===== config.mk =====
export PLATFORM = asap7
export DESIGN_NAME = pipe_sub_countdown
export DESIGN_NICKNAME = d
export VERILOG_FILES = /design/src/rtl/pipe_sub_pkg.sv /design/src/rtl/sub_pipe_stage.sv /design/src/rtl/pipe_sub_countdown.sv
export SDC_FILE = /design/constraint.sdc
export NUM_CORES = 1
export LEC_CHECK = 0
export BUFFER_PORTS_ARGS = -buffer_cell BUFx4_ASAP7_75t_R
export CAP_MARGIN = 20
export CELL_PAD_IN_SITES_DETAIL_PLACEMENT = 1
export CELL_PAD_IN_SITES_GLOBAL_PLACEMENT = 2
export CORE_AREA = 1.5 1.5 11.8 10
export CORNER = WC
export CTS_CLUSTER_SIZE = 12
export DETAILED_ROUTE_END_ITERATION = 10
export DIE_AREA = 0 0 13.3 11.5
export PLACE_DENSITY_LB_ADDON = 0.1
export SYNTH_ARGS = -nofsm -noshare
export SYNTH_HDL_FRONTEND = slang
export SYNTH_SLANG_ARGS = --single-unit

===== constraint.sdc =====
# times in ps, capacitances in fF
create_clock -name clk -period 520 [get_ports clk]
set_input_delay 26 -clock clk [delete_from_list [all_inputs] [get_ports clk]]
set_output_delay 26 -clock clk [all_outputs]
set_load 3 [all_outputs]

===== src/rtl/pipe_sub_pkg.sv =====
// Shared types and defaults for the pipelined subtractor / countdown block.
package pipe_sub_pkg;

    typedef enum logic [1:0] {IDLE, RUN, DONE} cd_state_t;

    localparam int DEFAULT_WIDTH     = 8;
    localparam int DEFAULT_FAST_STEP = 3;

endpackage


===== src/rtl/sub_pipe_stage.sv =====
// One valid/ready register slice. The slice accepts new data when it is empty
// or when its current content is leaving this cycle.
module sub_pipe_stage #(
    parameter int W = 9
) (
    input  logic         clk,
    input  logic         rst,
    input  logic         in_valid,
    output logic         in_ready,
    input  logic [W-1:0] in_data,
    output logic         out_valid,
    input  logic         out_ready,
    output logic [W-1:0] out_data
);

    assign in_ready = !out_valid || out_ready;

    always_ff @(posedge clk or posedge rst) begin
        if (rst) begin
            out_valid <= 1'b0;
            out_data  <= '0;
        end else if (in_ready) begin
            out_valid <= in_valid;
            if (in_valid) out_data <= in_data;
        end
    end

endmodule


===== src/rtl/pipe_sub_countdown.sv =====
// Two-stage pipelined subtractor with valid/ready handshake, plus an
// independent saturating down-counter with a terminal-count FSM.
//
//   state | meaning
//   IDLE  | counter holds, waiting for load
//   RUN   | counting down by 1 (or FAST_STEP when ena)
//   DONE  | single cycle at terminal count, done = 1
module pipe_sub_countdown
    import pipe_sub_pkg::*;
#(
    parameter int WIDTH     = DEFAULT_WIDTH,
    parameter int FAST_STEP = DEFAULT_FAST_STEP
) (
    input  logic             clk,
    input  logic             rst,
    input  logic             in_valid,
    output logic             in_ready,
    input  logic [WIDTH-1:0] A,
    input  logic [WIDTH-1:0] B,
    output logic             out_valid,
    input  logic             out_ready,
    output logic [WIDTH-1:0] dout,
    output logic             borrow,
    input  logic             load,
    input  logic [WIDTH-1:0] load_val,
    input  logic             ena,
    output logic [WIDTH-1:0] cnt,
    output logic             busy,
    output logic             done
);

    localparam logic [WIDTH-1:0] STEP_FAST = WIDTH'(FAST_STEP);
    localparam logic [WIDTH-1:0] STEP_ONE  = WIDTH'(1);

    // Subtractor pipeline; the extra MSB of the difference is the borrow.
    logic [WIDTH:0] diff;
    logic [WIDTH:0] s1_data;
    logic [WIDTH:0] s2_data;
    logic           s1_valid;
    logic           s2_ready;

    assign diff = {1'b0, A} - {1'b0, B};

    sub_pipe_stage #(.W(WIDTH + 1)) u_stage1 (
        .clk       (clk),
        .rst       (rst),
        .in_valid  (in_valid),
        .in_ready  (in_ready),
        .in_data   (diff),
        .out_valid (s1_valid),
        .out_ready (s2_ready),
        .out_data  (s1_data)
    );

    sub_pipe_stage #(.W(WIDTH + 1)) u_stage2 (
        .clk       (clk),
        .rst       (rst),
        .in_valid  (s1_valid),
        .in_ready  (s2_ready),
        .in_data   (s1_data),
        .out_valid (out_valid),
        .out_ready (out_ready),
        .out_data  (s2_data)
    );

    assign borrow = s2_data[WIDTH];
    assign dout   = s2_data[WIDTH-1:0];

    // Countdown FSM
    cd_state_t        state, state_nxt;
    logic [WIDTH-1:0] cnt_nxt;
    logic [WIDTH-1:0] step;

    assign step = ena ? STEP_FAST : STEP_ONE;

    always_ff @(posedge clk or posedge rst) begin
        if (rst) begin
            state <= IDLE;
            cnt   <= '0;
        end else begin
            state <= state_nxt;
            cnt   <= cnt_nxt;
        end
    end

    always_comb begin
        state_nxt = state;
        cnt_nxt   = cnt;
        if (load) begin
            cnt_nxt   = load_val;
            state_nxt = (load_val == '0) ? DONE : RUN;
        end else begin
            case (state)
                IDLE: state_nxt = IDLE;
                RUN: begin
                    // Saturate at zero rather than wrapping on a large step.
                    if (cnt <= step) begin
                        cnt_nxt   = '0;
                        state_nxt = DONE;
                    end else begin
                        cnt_nxt = cnt - step;
                    end
                end
                DONE: state_nxt = IDLE;
                default: state_nxt = IDLE;
            endcase
        end
    end

    assign busy = (state == RUN);
    assign done = (state == DONE);

endmodule


==> results.txt, run 1 <==
----------------------------------------------------
[Die]
  Die boundary height ... 11.5 um
  Core Rows ... 31
  Core area ... 85.9 um2
  Initial cell density of the core ... 0.346
  Die footprint ... 153 um2
  Horiz. Die Dim ... 13.3 um
  Number of ports placed on the die boundary ... 51

[Clock network]
  Clk Tree Root Cell ... BUFx2_ASAP7_75t_R
  Sink count of the clock tree ... 30
  TritonCTS clock tree ... built
  Worst-skew pair later-pin latency ... 75 ps
  Hold-fix buffer count after cts ... 8
  Count of instances resized after the clock tree is built ... 0
  Number of buffers inserted by post-CTS setup repair ... 0
  Number of buffers created by CTS ... 5
  Maximum number of buffers from clock root to sink ... 2
  Worst-path clk slew ... 46 ps
  CTS H-tree lvls ... 2

[Routing]
  Iteration count of the initial detailed-routing pass ... 3
  Drt first-iter violations ... 47
  Detail Route M4 WL ... 36 um
  Via count ... 2099
  Sum of M3 wire segment lengths after detailed routing ... 225 um
  Number of DRC violations after detailed routing ... 0
  Drt via density ... 5.75
  Antenna Violating Nets Remaining ... 0
  Wire length per cell ... 1.61 um
  Post-detailed-routing wire length ... 586 um
  Total routed wire length on the M2 layer ... 290 um

[GRT]
  Global-route wire length before repair ... 999 um
  Total congestion overflow ... 0
  Tot GR Track Use ... 0.0492
  Maximum number of pins on one net before global-route repair ... 31
  Number of global-route vias before repair ... 2035

[Timing]
  Slew at the pin with the worst max-slew slack ... 211 ps
  Setup-failing EPs final ... 0
  Peak Freq ... 2420 MHz
  Share of the clock period used by the worst path after layout ... 0.794
  Max-slew headroom at the worst pin ... 0.341
  Final Max Tran Viols ... 0
  Setup TNS after final layout ... 0 ps
  Max Clock Skew ... 7.32 ps
  Period minus WS final ... 413 ps
  Setup slack after layout ... 107 ps
  RSZ-0062 raised after global routing ... false
  Hold Violations, Final ... 0

[Pwr]
  Largest voltage drop on the vdd net ... 1.72 mV
  Total net switching power ... 0.0000601 W
  Proportion of power drawn by flip-flops and latches ... 0.374
  Leakage component of the power ... 347 nW
  Combinational share of power ... 0.412
  Clock share of power ... 0.214
  Switching portion of total power ... 0.335
  Overall power of the completed layout ... 0.000179 W
  Internal power contribution ... 0.000119 W
  Power per unit of standard cell area ... 4640 nW/um2

[Setup path]
  Setup slack of the worst register-to-register path ... 107 ps
  Setup CP Type ... reg2reg
  Reg2Reg Launch Point ... cnt[1]$_DFFE_PP0P_
  CP startpoint ... cnt[1]$_DFFE_PP0P_
  Crit Path Max Fanout ... 4
  Required time worst endpoint ... 566 ps
  Arrival time reported for the critical path endpoint ... 459 ps
  Kind of capture point of the worst setup path ... flop
  Startpoint types ... flop

[Run status]
  Outcome ... completed

[Min path]
  Type of the most critical hold path ... in2async

[Logic synthesis]
  Synth cell types ... 40
  Yosys warns ... 1
  Post-Synthesis Cells ... 214
  Flops & latches, synth ... 30
  Post-Synthesis Cell Area ... 29.7 um2
  Sequential fraction of the synthesis area ... 0.382
  Mean cell area of the mapped netlist ... 0.139 um2

[Cells and area]
  Share of cells above drive strength 1 ... 0.419
  Fillcell total ... 597
  Number of nets in the layout ... 334
  Antenna cell count ... 0
  Area growth from synthesis to final layout ... 30.0%

[Place]
  Final Wtd Congestion ... 0.524
  Placed wire-length estimate ... 484 um
  Input/output buffers ... 50
  Place WS ... 134 ps

[Run]
  Number of max-cap violations ... 0

----------------------------------------------------
## flip-flops by register name, summed over array words and instances (netlist names)
signal,count
u_stage1.out_data,9
u_stage2.out_data,9
state,2
u_stage1.out_valid,1
cnt,8
u_stage2.out_valid,1
## cells by family after synthesis
family / synth area share
flip-flops: 0.382
other: 0.00147
XOR/XNOR: 0.0490
adder cells (fa/ha/maj): 0.0358
AND/OR/NAND/NOR: 0.169
AO/OA/AOI/OAI: 0.267
buffers and inverters: 0.0956
## power groups by stage
stage	Clock (W)	Sequential (W)	Combinational, W
final	0.0000384	0.0000670	0.0000739
after global routing	0.0000413	0.0000676	0.0000785
after CTS	0.0000393	0.0000671	0.0000748
after detailed placement	0	0.0000685	0.0000737
after global placement	0	0.0000683	0.0000737
after floorplan	0	0.0000675	0.0000532
## per-stage QoR
step / instances / utilization / hold slack, ps / area (um2)
4_1_cts: 364 / 0.450 / 1.49 / 38.6
6_report: 365 / 0.450 / 3.86 / 38.7
2_1_floorplan: 243 / - / 18.5 / 31.0
3_5_place_dp: 348 / 0.433 / 54.2 / 37.2
3_3_place_gp: 348 / 0.433 / 53.5 / 37.2
5_1_grt: 365 / 0.450 / 1.83 / 38.7
## synthesized netlist by cell type
| cell type | n | area, um2 |
|---|---|---|
| INVx1_ASAP7_75t_R | 45 | 1.97 |
| DFFASRHQNx1_ASAP7_75t_R | 30 | 11.4 |
| NAND2x1_ASAP7_75t_R | 20 | 1.75 |
| OA21x2_ASAP7_75t_R | 15 | 1.53 |
| AO21x1_ASAP7_75t_R | 14 | 1.22 |
| NOR2x1_ASAP7_75t_R | 8 | 0.700 |
| AND2x2_ASAP7_75t_R | 5 | 0.437 |
| AND3x1_ASAP7_75t_R | 5 | 0.437 |
| AO31x2_ASAP7_75t_R | 5 | 1.17 |
| MAJx2_ASAP7_75t_R | 5 | 0.656 |
| XNOR2x2_ASAP7_75t_R | 5 | 0.802 |
| AO221x1_ASAP7_75t_R | 4 | 0.583 |
| BUFx2_ASAP7_75t_R | 4 | 0.292 |
| OA211x2_ASAP7_75t_R | 4 | 0.467 |
| OR3x1_ASAP7_75t_R | 4 | 0.350 |
| AO222x2_ASAP7_75t_R | 3 | 0.525 |
| BUFx6f_ASAP7_75t_R | 3 | 0.437 |
| OA31x2_ASAP7_75t_R | 3 | 0.656 |
| OR2x2_ASAP7_75t_R | 3 | 0.262 |
| XOR2x2_ASAP7_75t_R | 3 | 0.481 |
| AO211x2_ASAP7_75t_R | 2 | 0.467 |
| AO21x2_ASAP7_75t_R | 2 | 0.204 |
| AO22x1_ASAP7_75t_R | 2 | 0.262 |
| AO32x1_ASAP7_75t_R | 2 | 0.233 |
| FAx1_ASAP7_75t_R | 2 | 0.408 |
| NAND3x1_ASAP7_75t_R | 2 | 0.321 |
| AND2x4_ASAP7_75t_R | 1 | 0.146 |
| AND4x1_ASAP7_75t_R | 1 | 0.102 |
| AOI211x1_ASAP7_75t_R | 1 | 0.175 |
| AOI21x1_ASAP7_75t_R | 1 | 0.117 |
| AOI221x1_ASAP7_75t_R | 1 | 0.204 |
| BUFx3_ASAP7_75t_R | 1 | 0.0875 |
| INVx2_ASAP7_75t_R | 1 | 0.0583 |
| NOR2x2_ASAP7_75t_R | 1 | 0.146 |
| NOR3x1_ASAP7_75t_R | 1 | 0.160 |
| OAI21x1_ASAP7_75t_R | 1 | 0.117 |
| OR4x1_ASAP7_75t_R | 1 | 0.102 |
| OR5x1_ASAP7_75t_R | 1 | 0.117 |
| TIEHIx1_ASAP7_75t_R | 1 | 0.0437 |
| XOR2x1_ASAP7_75t_R | 1 | 0.175 |
## layer usage
metal  track usage  part of all wire
M2           0.127              0.49
M3          0.0770              0.38
M4          0.0190             0.061
M5          0.0219             0.060
M6               0                 0
M7               0                 0
## cell usage in the layout (no fill, tap or decap), types with 8 or more instances in the layout
cell                     Yosys  layout
DFFASRHQNx1_ASAP7_75t_R     30      30
AO21x1_ASAP7_75t_R          14      14
BUFx4_ASAP7_75t_R            0      50
NAND2x1_ASAP7_75t_R         20      20
NOR2x1_ASAP7_75t_R           8       8
INVx1_ASAP7_75t_R           45      44
BUFx2_ASAP7_75t_R            4      15
OA21x2_ASAP7_75t_R          15      15
TIEHIx1_ASAP7_75t_R          1      30
## worst max-delay path: stages, from the launching register on
cell	delay [ps]
DFFASRHQNx1_ASAP7_75t_R	122
INVx1_ASAP7_75t_R	39
FAx1_ASAP7_75t_R	38
AND2x2_ASAP7_75t_R	47
AND2x2_ASAP7_75t_R	34
INVx1_ASAP7_75t_R	16
OA211x2_ASAP7_75t_R	39
AO21x1_ASAP7_75t_R	23
BUFx2_ASAP7_75t_R	26
## area by class of cell
cell class | count | area [um2] | share of cell area
Timing Repair Buffer | 60 | 5.83 | 0.151
Clock inverter | 1 | 0.0875 | 0.00226
Clock buffer | 7 | 0.744 | 0.0192
Tap cell | 62 | 1.81 | 0.0467
Sequential cell | 30 | 11.4 | 0.294
Multi-Input combinational cell | 129 | 15.5 | 0.400
Tie cell | 30 | 1.31 | 0.0339
Inverter | 46 | 2.04 | 0.0528
## path summary, 6_finish.rpt
path	to	depth (start not counted)
min in group clk	u_stage1.out_valid$_DFFE_PP0P_	4
min reg2reg	u_stage2.out_valid$_DFFE_PP0P_	1
min	cnt[7]$_DFFE_PP0P_	2
max reg2reg	cnt[7]$_DFFE_PP0P_	8
max in group asynchronous	cnt[3]$_DFFE_PP0P_	2
max	cnt[7]$_DFFE_PP0P_	8
No activity file was read; power rests on OpenSTA's default activity.
==> inputs of run 2 (changes only) <==
==> constraint.sdc (replaced) <==
# times in ps, capacitances in fF
create_clock -name clk -period 392 [get_ports clk]
set_input_delay 19.6 -clock clk [delete_from_list [all_inputs] [get_ports clk]]
set_output_delay 19.6 -clock clk [all_outputs]
set_load 3 [all_outputs]
==> results.txt, run 2 (synthesis results as in run 1) <==
----------------------------------------------------
[Run status]
  Outcome ... completed

[Routing]
  Wire length per cell ... 1.62 um (+1.1%)
  Via count ... 2165 (+3.1%)
  Number of DRC violations after detailed routing ... 0 (unchanged)
  Antenna Violating Nets Remaining ... 0 (unchanged)
  Post-detailed-routing wire length ... 607 um (+3.6%)
  Drt via density ... 5.79 (+0.66%)
  Drt first-iter violations ... 50 (+6.4%)
  Iteration count of the initial detailed-routing pass ... 4 (+1)

[Timing]
  Setup TNS after final layout ... 0 ps (unchanged)
  Setup slack after layout ... 21.8 ps (-85.2 ps)
  Share of the clock period used by the worst path after layout ... 0.944 (+0.150)
  Period minus WS final ... 370 ps (-42.8 ps)
  Hold Violations, Final ... 0 (unchanged)
  Max Clock Skew ... 7.11 ps (-0.211 ps)
  Setup-failing EPs final ... 0 (unchanged)
  Final Max Tran Viols ... 0 (unchanged)
  Max-slew headroom at the worst pin ... 0.386 (+0.0446)
  Peak Freq ... 2700 MHz (+12%)
  Slew at the pin with the worst max-slew slack ... 197 ps (-14.3 ps)
  RSZ-0062 raised after global routing ... false

[Cells and area]
  Post-layout util ... 0.459 (+0.00815)
  Antenna cell count ... 0 (unchanged)
  Number of nets in the layout ... 343 (+2.7%)
  Top Registers ... u_stage1.out_data x9, u_stage2.out_data x9, cnt x8
  Most common cell after layout, fill and taps aside ... BUFx4_ASAP7_75t_R
  Fillcell total ... 589 (-1.3%)
  Area growth from synthesis to final layout ... 32.4%
  Share of cells above drive strength 1 ... 0.442 (+0.0232)
  Commonest cells after routing, fill and taps aside ... BUFx4_ASAP7_75t_R, INVx1_ASAP7_75t_R, DFFASRHQNx1_ASAP7_75t_R, TIEHIx1_ASAP7_75t_R, BUFx2_ASAP7_75t_R

[Clock network]
  Number of buffers created by CTS ... 5 (unchanged)
  Number of buffers inserted by post-CTS setup repair ... 0 (unchanged)
  TritonCTS clock tree ... built
  Maximum number of buffers from clock root to sink ... 2 (unchanged)
  Worst-skew pair later-pin latency ... 74 ps (about the same)
  CTS H-tree lvls ... 2 (unchanged)
  Sink count of the clock tree ... 30 (unchanged)
  Worst-path clk slew ... 45 ps (about the same)
  Clk Tree Root Cell ... BUFx2_ASAP7_75t_R

[GRT]
  Number of global-route vias before repair ... 2038 (+0.15%)
  Global-route wire length before repair ... 1.00 mm (+0.50%)
  Tot GR Track Use ... 0.0496 (+0.000450)
  Maximum number of pins on one net before global-route repair ... 31 (unchanged)
  Total congestion overflow ... 0 (unchanged)

[Place]
  Placed wire-length estimate ... 494 um (+2.0%)
  Input/output buffers ... 50 (unchanged)
  Place WS ... 16.2 ps (-118 ps)
  Final Wtd Congestion ... 0.511 (-2.5%)

[Setup path]
  Setup CP Type ... reg2reg
  Setup slack of the worst register-to-register path ... 22 ps (-85 ps)
  End of the worst register-to-register path ... cnt[6]$_DFFE_PP0P_
  Kind of capture point of the worst setup path ... flop
  Depth of the worst register-to-register path ... 7 (-1)
  Startpoint types ... flop
  Crit Path Max Fanout ... 4 (unchanged)
  Reg2Reg Launch Point ... cnt[0]$_DFFE_PP0P_
  Arrival time reported for the critical path endpoint ... 417 ps (-43 ps)
  Required time worst endpoint ... 438 ps (-128 ps)

[Die]
  Number of ports placed on the die boundary ... 51 (unchanged)
  Die footprint ... 153 um2 (unchanged)
  Die boundary height ... 11.5 um (unchanged)
  Core Rows ... 31 (unchanged)
  Initial cell density of the core ... 0.346 (unchanged)
  Horiz. Die Dim ... 13.3 um (unchanged)
  Core area ... 85.9 um2 (unchanged)

[Pwr]
  Largest voltage drop on the vdd net ... 1.78 mV (+3.4%)
  Leakage component of the power ... 358 nW (+3.0%)
  Power per unit of standard cell area ... 6100 nW/um2 (+32%)

[Min path]
  Type of the most critical hold path ... in2reg
  Sink of the worst hold path ... u_stage2.out_valid$_DFFE_PP0P_
  Startpoint of the tightest hold check path ... out_ready
  Hold Path Depth ... 4

[Run]
  Number of max-cap violations ... 0 (unchanged)

----------------------------------------------------
-- run 2: final cells by class --
type | count | area, um2 | share of cell area
inverter | 46 | 2.07 | 0.0526
tie | 30 | 1.31 | 0.0333
clock buffer | 8 | 0.816 | 0.0207
tap | 62 | 1.81 | 0.0459
multi-input combinational | 129 | 15.5 | 0.393
sequential | 30 | 11.4 | 0.289
timing repair buffer | 69 | 6.52 | 0.165
-- run 2: worst max-delay path by stage --
stage	from	end	slack [ps]	cells after the start
after floorplan	cnt[0]$_DFFE_PP0P_	cnt[6]$_DFFE_PP0P_	8	7
after global placement	A[0]	u_stage1.out_data[8]$_DFFE_PP0P_	22	8
after detailed placement	cnt[0]$_DFFE_PP0P_	cnt[6]$_DFFE_PP0P_	16	7
after CTS	cnt[0]$_DFFE_PP0P_	cnt[6]$_DFFE_PP0P_	13	7
after global routing	cnt[0]$_DFFE_PP0P_	cnt[6]$_DFFE_PP0P_	11	7
final	cnt[0]$_DFFE_PP0P_	cnt[6]$_DFFE_PP0P_	22	7
-- run 2: timing repair --
item | CTS | global route
hold buffers | 10 | 1
endpoints found under the setup margin | 0 | 1
hold endpoints to repair | 16 | 1
gates resized for setup | 0 | 1
-- run 2: worst max-delay path: stages, from the launching register on --
cell                     delay (ps)
DFFASRHQNx1_ASAP7_75t_R         113
INVx2_ASAP7_75t_R                30
FAx1_ASAP7_75t_R                 38
AND2x2_ASAP7_75t_R               46
AND2x2_ASAP7_75t_R               34
INVx1_ASAP7_75t_R                16
AO21x1_ASAP7_75t_R               29
AO221x1_ASAP7_75t_R              36
-- run 2: metrics by stage --
step                cell area, um2  power [W]  std cells  hold WS (ps)
finish                        39.4   0.000240        374          6.97
CTS                           39.3   0.000242        373          2.13
floorplan                     31.0   0.000160        243          12.1
global placement              37.7   0.000191        355          46.7
global route                  39.4   0.000250        374          1.98
detailed placement            37.7   0.000191        355          47.5
-- run 2: per-layer routing --
layer,GRT usage,wire length [um]
M4,0.0154,35
M2,0.130,301
M3,0.0800,237
M5,0.0208,33
M7,0,0
M6,0,0
-- run 2: power by group --
part / internal, W / leakage (nW) / switching, W
clock network: 0.0000271 / 13.2 / 0.0000233
registers: 0.0000800 / 76.7 / 0.00000746
logic: 0.0000535 / 268 / 0.0000485
total: 0.000161 / 358 / 0.0000793
==> inputs of run 3 (changes only) <==
==> constraint.sdc (replaced) <==
# times in ps, capacitances in fF
create_clock -name clk -period 392 [get_ports clk]
set_input_delay 39.2 -clock clk [delete_from_list [all_inputs] [get_ports clk]]
set_output_delay 39.2 -clock clk [all_outputs]
set_load 3 [all_outputs]
==> results.txt, run 3 (synthesis results as in run 1) <==
----------------------------------------------------
[Run status]
  Outcome ... completed

[Clock network]
  Number of buffers inserted by post-CTS setup repair ... 0 (unchanged)
  Clk Tree Root Cell ... BUFx2_ASAP7_75t_R
  Sink count of the clock tree ... 30 (unchanged)
  Worst-skew pair later-pin latency ... 73 ps (about the same)
  TritonCTS clock tree ... built
  Number of buffers created by CTS ... 5 (unchanged)
  Maximum number of buffers from clock root to sink ... 2 (unchanged)
  Worst-path clk slew ... 44 ps (about the same)
  CTS H-tree lvls ... 2 (unchanged)

[Place]
  Post-placement cell area ... 37.9 um2 (+0.35%)
  Final Wtd Congestion ... 0.509 (-0.41%)
  Placed wire-length estimate ... 506 um (+2.3%)
  Input/output buffers ... 50 (unchanged)

[Setup path]
  Longest individual stage delay on the worst path ... 106 ps (-7 ps)
  Max stage delay cell, worst path ... DFFASRHQNx1_ASAP7_75t_R
  Worst path top cell family by delay ... flip-flops
  Cells traversed along the worst timing path ... INVx1, FAx1, AND2x2, AND2x2, INVx1, AO21x1, AO221x1
  Arrival time reported for the critical path endpoint ... 429 ps (+12 ps)
  Crit Path Max Fanout ... 4 (unchanged)
  Kind of capture point of the worst setup path ... flop
  Startpoint types ... flop
  Required time worst endpoint ... 439 ps (about the same)
  Setup CP Type ... reg2reg
  Buffers and inverters on the worst path ... 2 (unchanged)

[Cells and area]
  Final design area excluding fillers ... 38.9 um2 (-1.1%)
  Share of cells above drive strength 1 ... 0.428 (-0.0142)
  Number of nets in the layout ... 338 (-1.5%)
  Top Registers ... u_stage1.out_data x9, u_stage2.out_data x9, cnt x8
  Area growth from synthesis to final layout ... 30.9%
  Most common cell after layout, fill and taps aside ... BUFx4_ASAP7_75t_R
  Commonest cells after routing, fill and taps aside ... BUFx4_ASAP7_75t_R, INVx1_ASAP7_75t_R, DFFASRHQNx1_ASAP7_75t_R, TIEHIx1_ASAP7_75t_R, NAND2x1_ASAP7_75t_R
  Antenna cell count ... 0 (unchanged)
  Fillcell total ... 568 (-3.6%)

[Die]
  Core area ... 85.9 um2 (unchanged)
  Core Rows ... 31 (unchanged)
  Die boundary height ... 11.5 um (unchanged)
  Initial cell density of the core ... 0.346 (unchanged)
  Die footprint ... 153 um2 (unchanged)
  Number of ports placed on the die boundary ... 51 (unchanged)
  Horiz. Die Dim ... 13.3 um (unchanged)

[Timing]
  Worst-case hold slack ... 13.1 ps (+6.17 ps)
  RSZ-0062 raised after global routing ... false
  Setup TNS after final layout ... 0 ps (unchanged)
  Peak Freq ... 2620 MHz (-3.1%)
  Period minus WS final ... 382 ps (+11.9 ps)
  Hold Violations, Final ... 0 (unchanged)
  Max Clock Skew ... 6.96 ps (-0.152 ps)
  Max-slew headroom at the worst pin ... 0.369 (-0.0163)
  Slew at the pin with the worst max-slew slack ... 202 ps (+5.22 ps)
  Share of the clock period used by the worst path after layout ... 0.975 (+0.0304)
  Setup-failing EPs final ... 0 (unchanged)
  Final Max Tran Viols ... 0 (unchanged)

[GRT]
  Maximum number of pins on one net before global-route repair ... 31 (unchanged)
  Number of global-route vias before repair ... 2045 (+0.34%)
  Global-route wire length before repair ... 1.01 mm (+1.0%)
  Tot GR Track Use ... 0.0501 (+0.000454)
  Total congestion overflow ... 0 (unchanged)

[Routing]
  Number of DRC violations after detailed routing ... 0 (unchanged)
  Post-detailed-routing wire length ... 611 um (+0.66%)
  Drt via density ... 5.74 (-0.81%)
  Via count ... 2113 (-2.4%)
  Antenna Violating Nets Remaining ... 0 (unchanged)
  Wire length per cell ... 1.66 um (+2.3%)
  Iteration count of the initial detailed-routing pass ... 3 (-1)
  Drt first-iter violations ... 45 (-10%)

[Pwr]
  Leakage component of the power ... 352 nW (-1.6%)
  Largest voltage drop on the vdd net ... 1.87 mV (+5.1%)
  Overall power of the completed layout ... 0.000239 W (-0.47%)
  Power per unit of standard cell area ... 6140 nW/um2 (+0.65%)

[Min path]
  Type of the most critical hold path ... in2reg

[Run]
  Number of max-cap violations ... 0 (unchanged)

----------------------------------------------------
## run 3: cell count changes in the layout (fill, tap and decap cells not counted), sizes merged
cell / previous run / this run
BUF: 77 / 71
## run 3: worst paths after layout
kind | from | to | slack (ps) | cells past startpoint
max | cnt[0]$_DFFE_PP0P_ | cnt[6]$_DFFE_PP0P_ | 10 | 7
min | load_val[6] | cnt[6]$_DFFE_PP0P_ | 13 | 2
max reg2reg | cnt[0]$_DFFE_PP0P_ | cnt[6]$_DFFE_PP0P_ | 10 | 7
min reg2reg | u_stage1.out_data[6]$_DFFE_PP0P_ | u_stage2.out_data[6]$_DFFE_PP0P_ | 98 | 2
max in group asynchronous | rst | u_stage1.out_data[4]$_DFFE_PP0P_ | 322 | 2
min in group asynchronous | rst | u_stage2.out_data[2]$_DFFE_PP0P_ | 20 | 2
## run 3: routing by layer
layer,track usage,vias to the layer above,wire length [um]
M3,0.0815,78,248
M4,0.0167,30,35
M5,0.0185,0,26
M1,-,858,-
M7,0,-,0
M2,0.131,1147,300
M6,0,0,0
## run 3: area by class of cell
class	instances	area [um2]	area share
multi-input combinational	129	15.5	0.398
sequential	30	11.4	0.292
timing repair buffer	64	6.14	0.158
inverter	46	2.06	0.0528
tap	62	1.81	0.0464
tie	30	1.31	0.0337
clock buffer	7	0.773	0.0198
## run 3: stage by stage
| stage | util | cells | worst slack, ps |
|---|---|---|---|
| floorplan | - | 243 | 7.79 |
| global placement | 0.441 | 357 | 15.6 |
| detailed placement | 0.441 | 357 | 11.9 |
| CTS | 0.453 | 368 | 11.7 |
| global route | 0.453 | 368 | 0.489 |
| finish | 0.453 | 368 | 9.85 |
## run 3: what timing repair did
item / in CTS / in global routing
gates resized for setup: 0 / 0
hold buffers: 4 / 0
endpoints found under the hold margin: 3 / 0
## run 3: where the power goes
group	leakage (nW)	internal, W	total (W)	switching (W)
logic	262	0.0000529	0.000101	0.0000482
registers	76.7	0.0000800	0.0000877	0.00000758
clock network	13.2	0.0000268	0.0000500	0.0000231
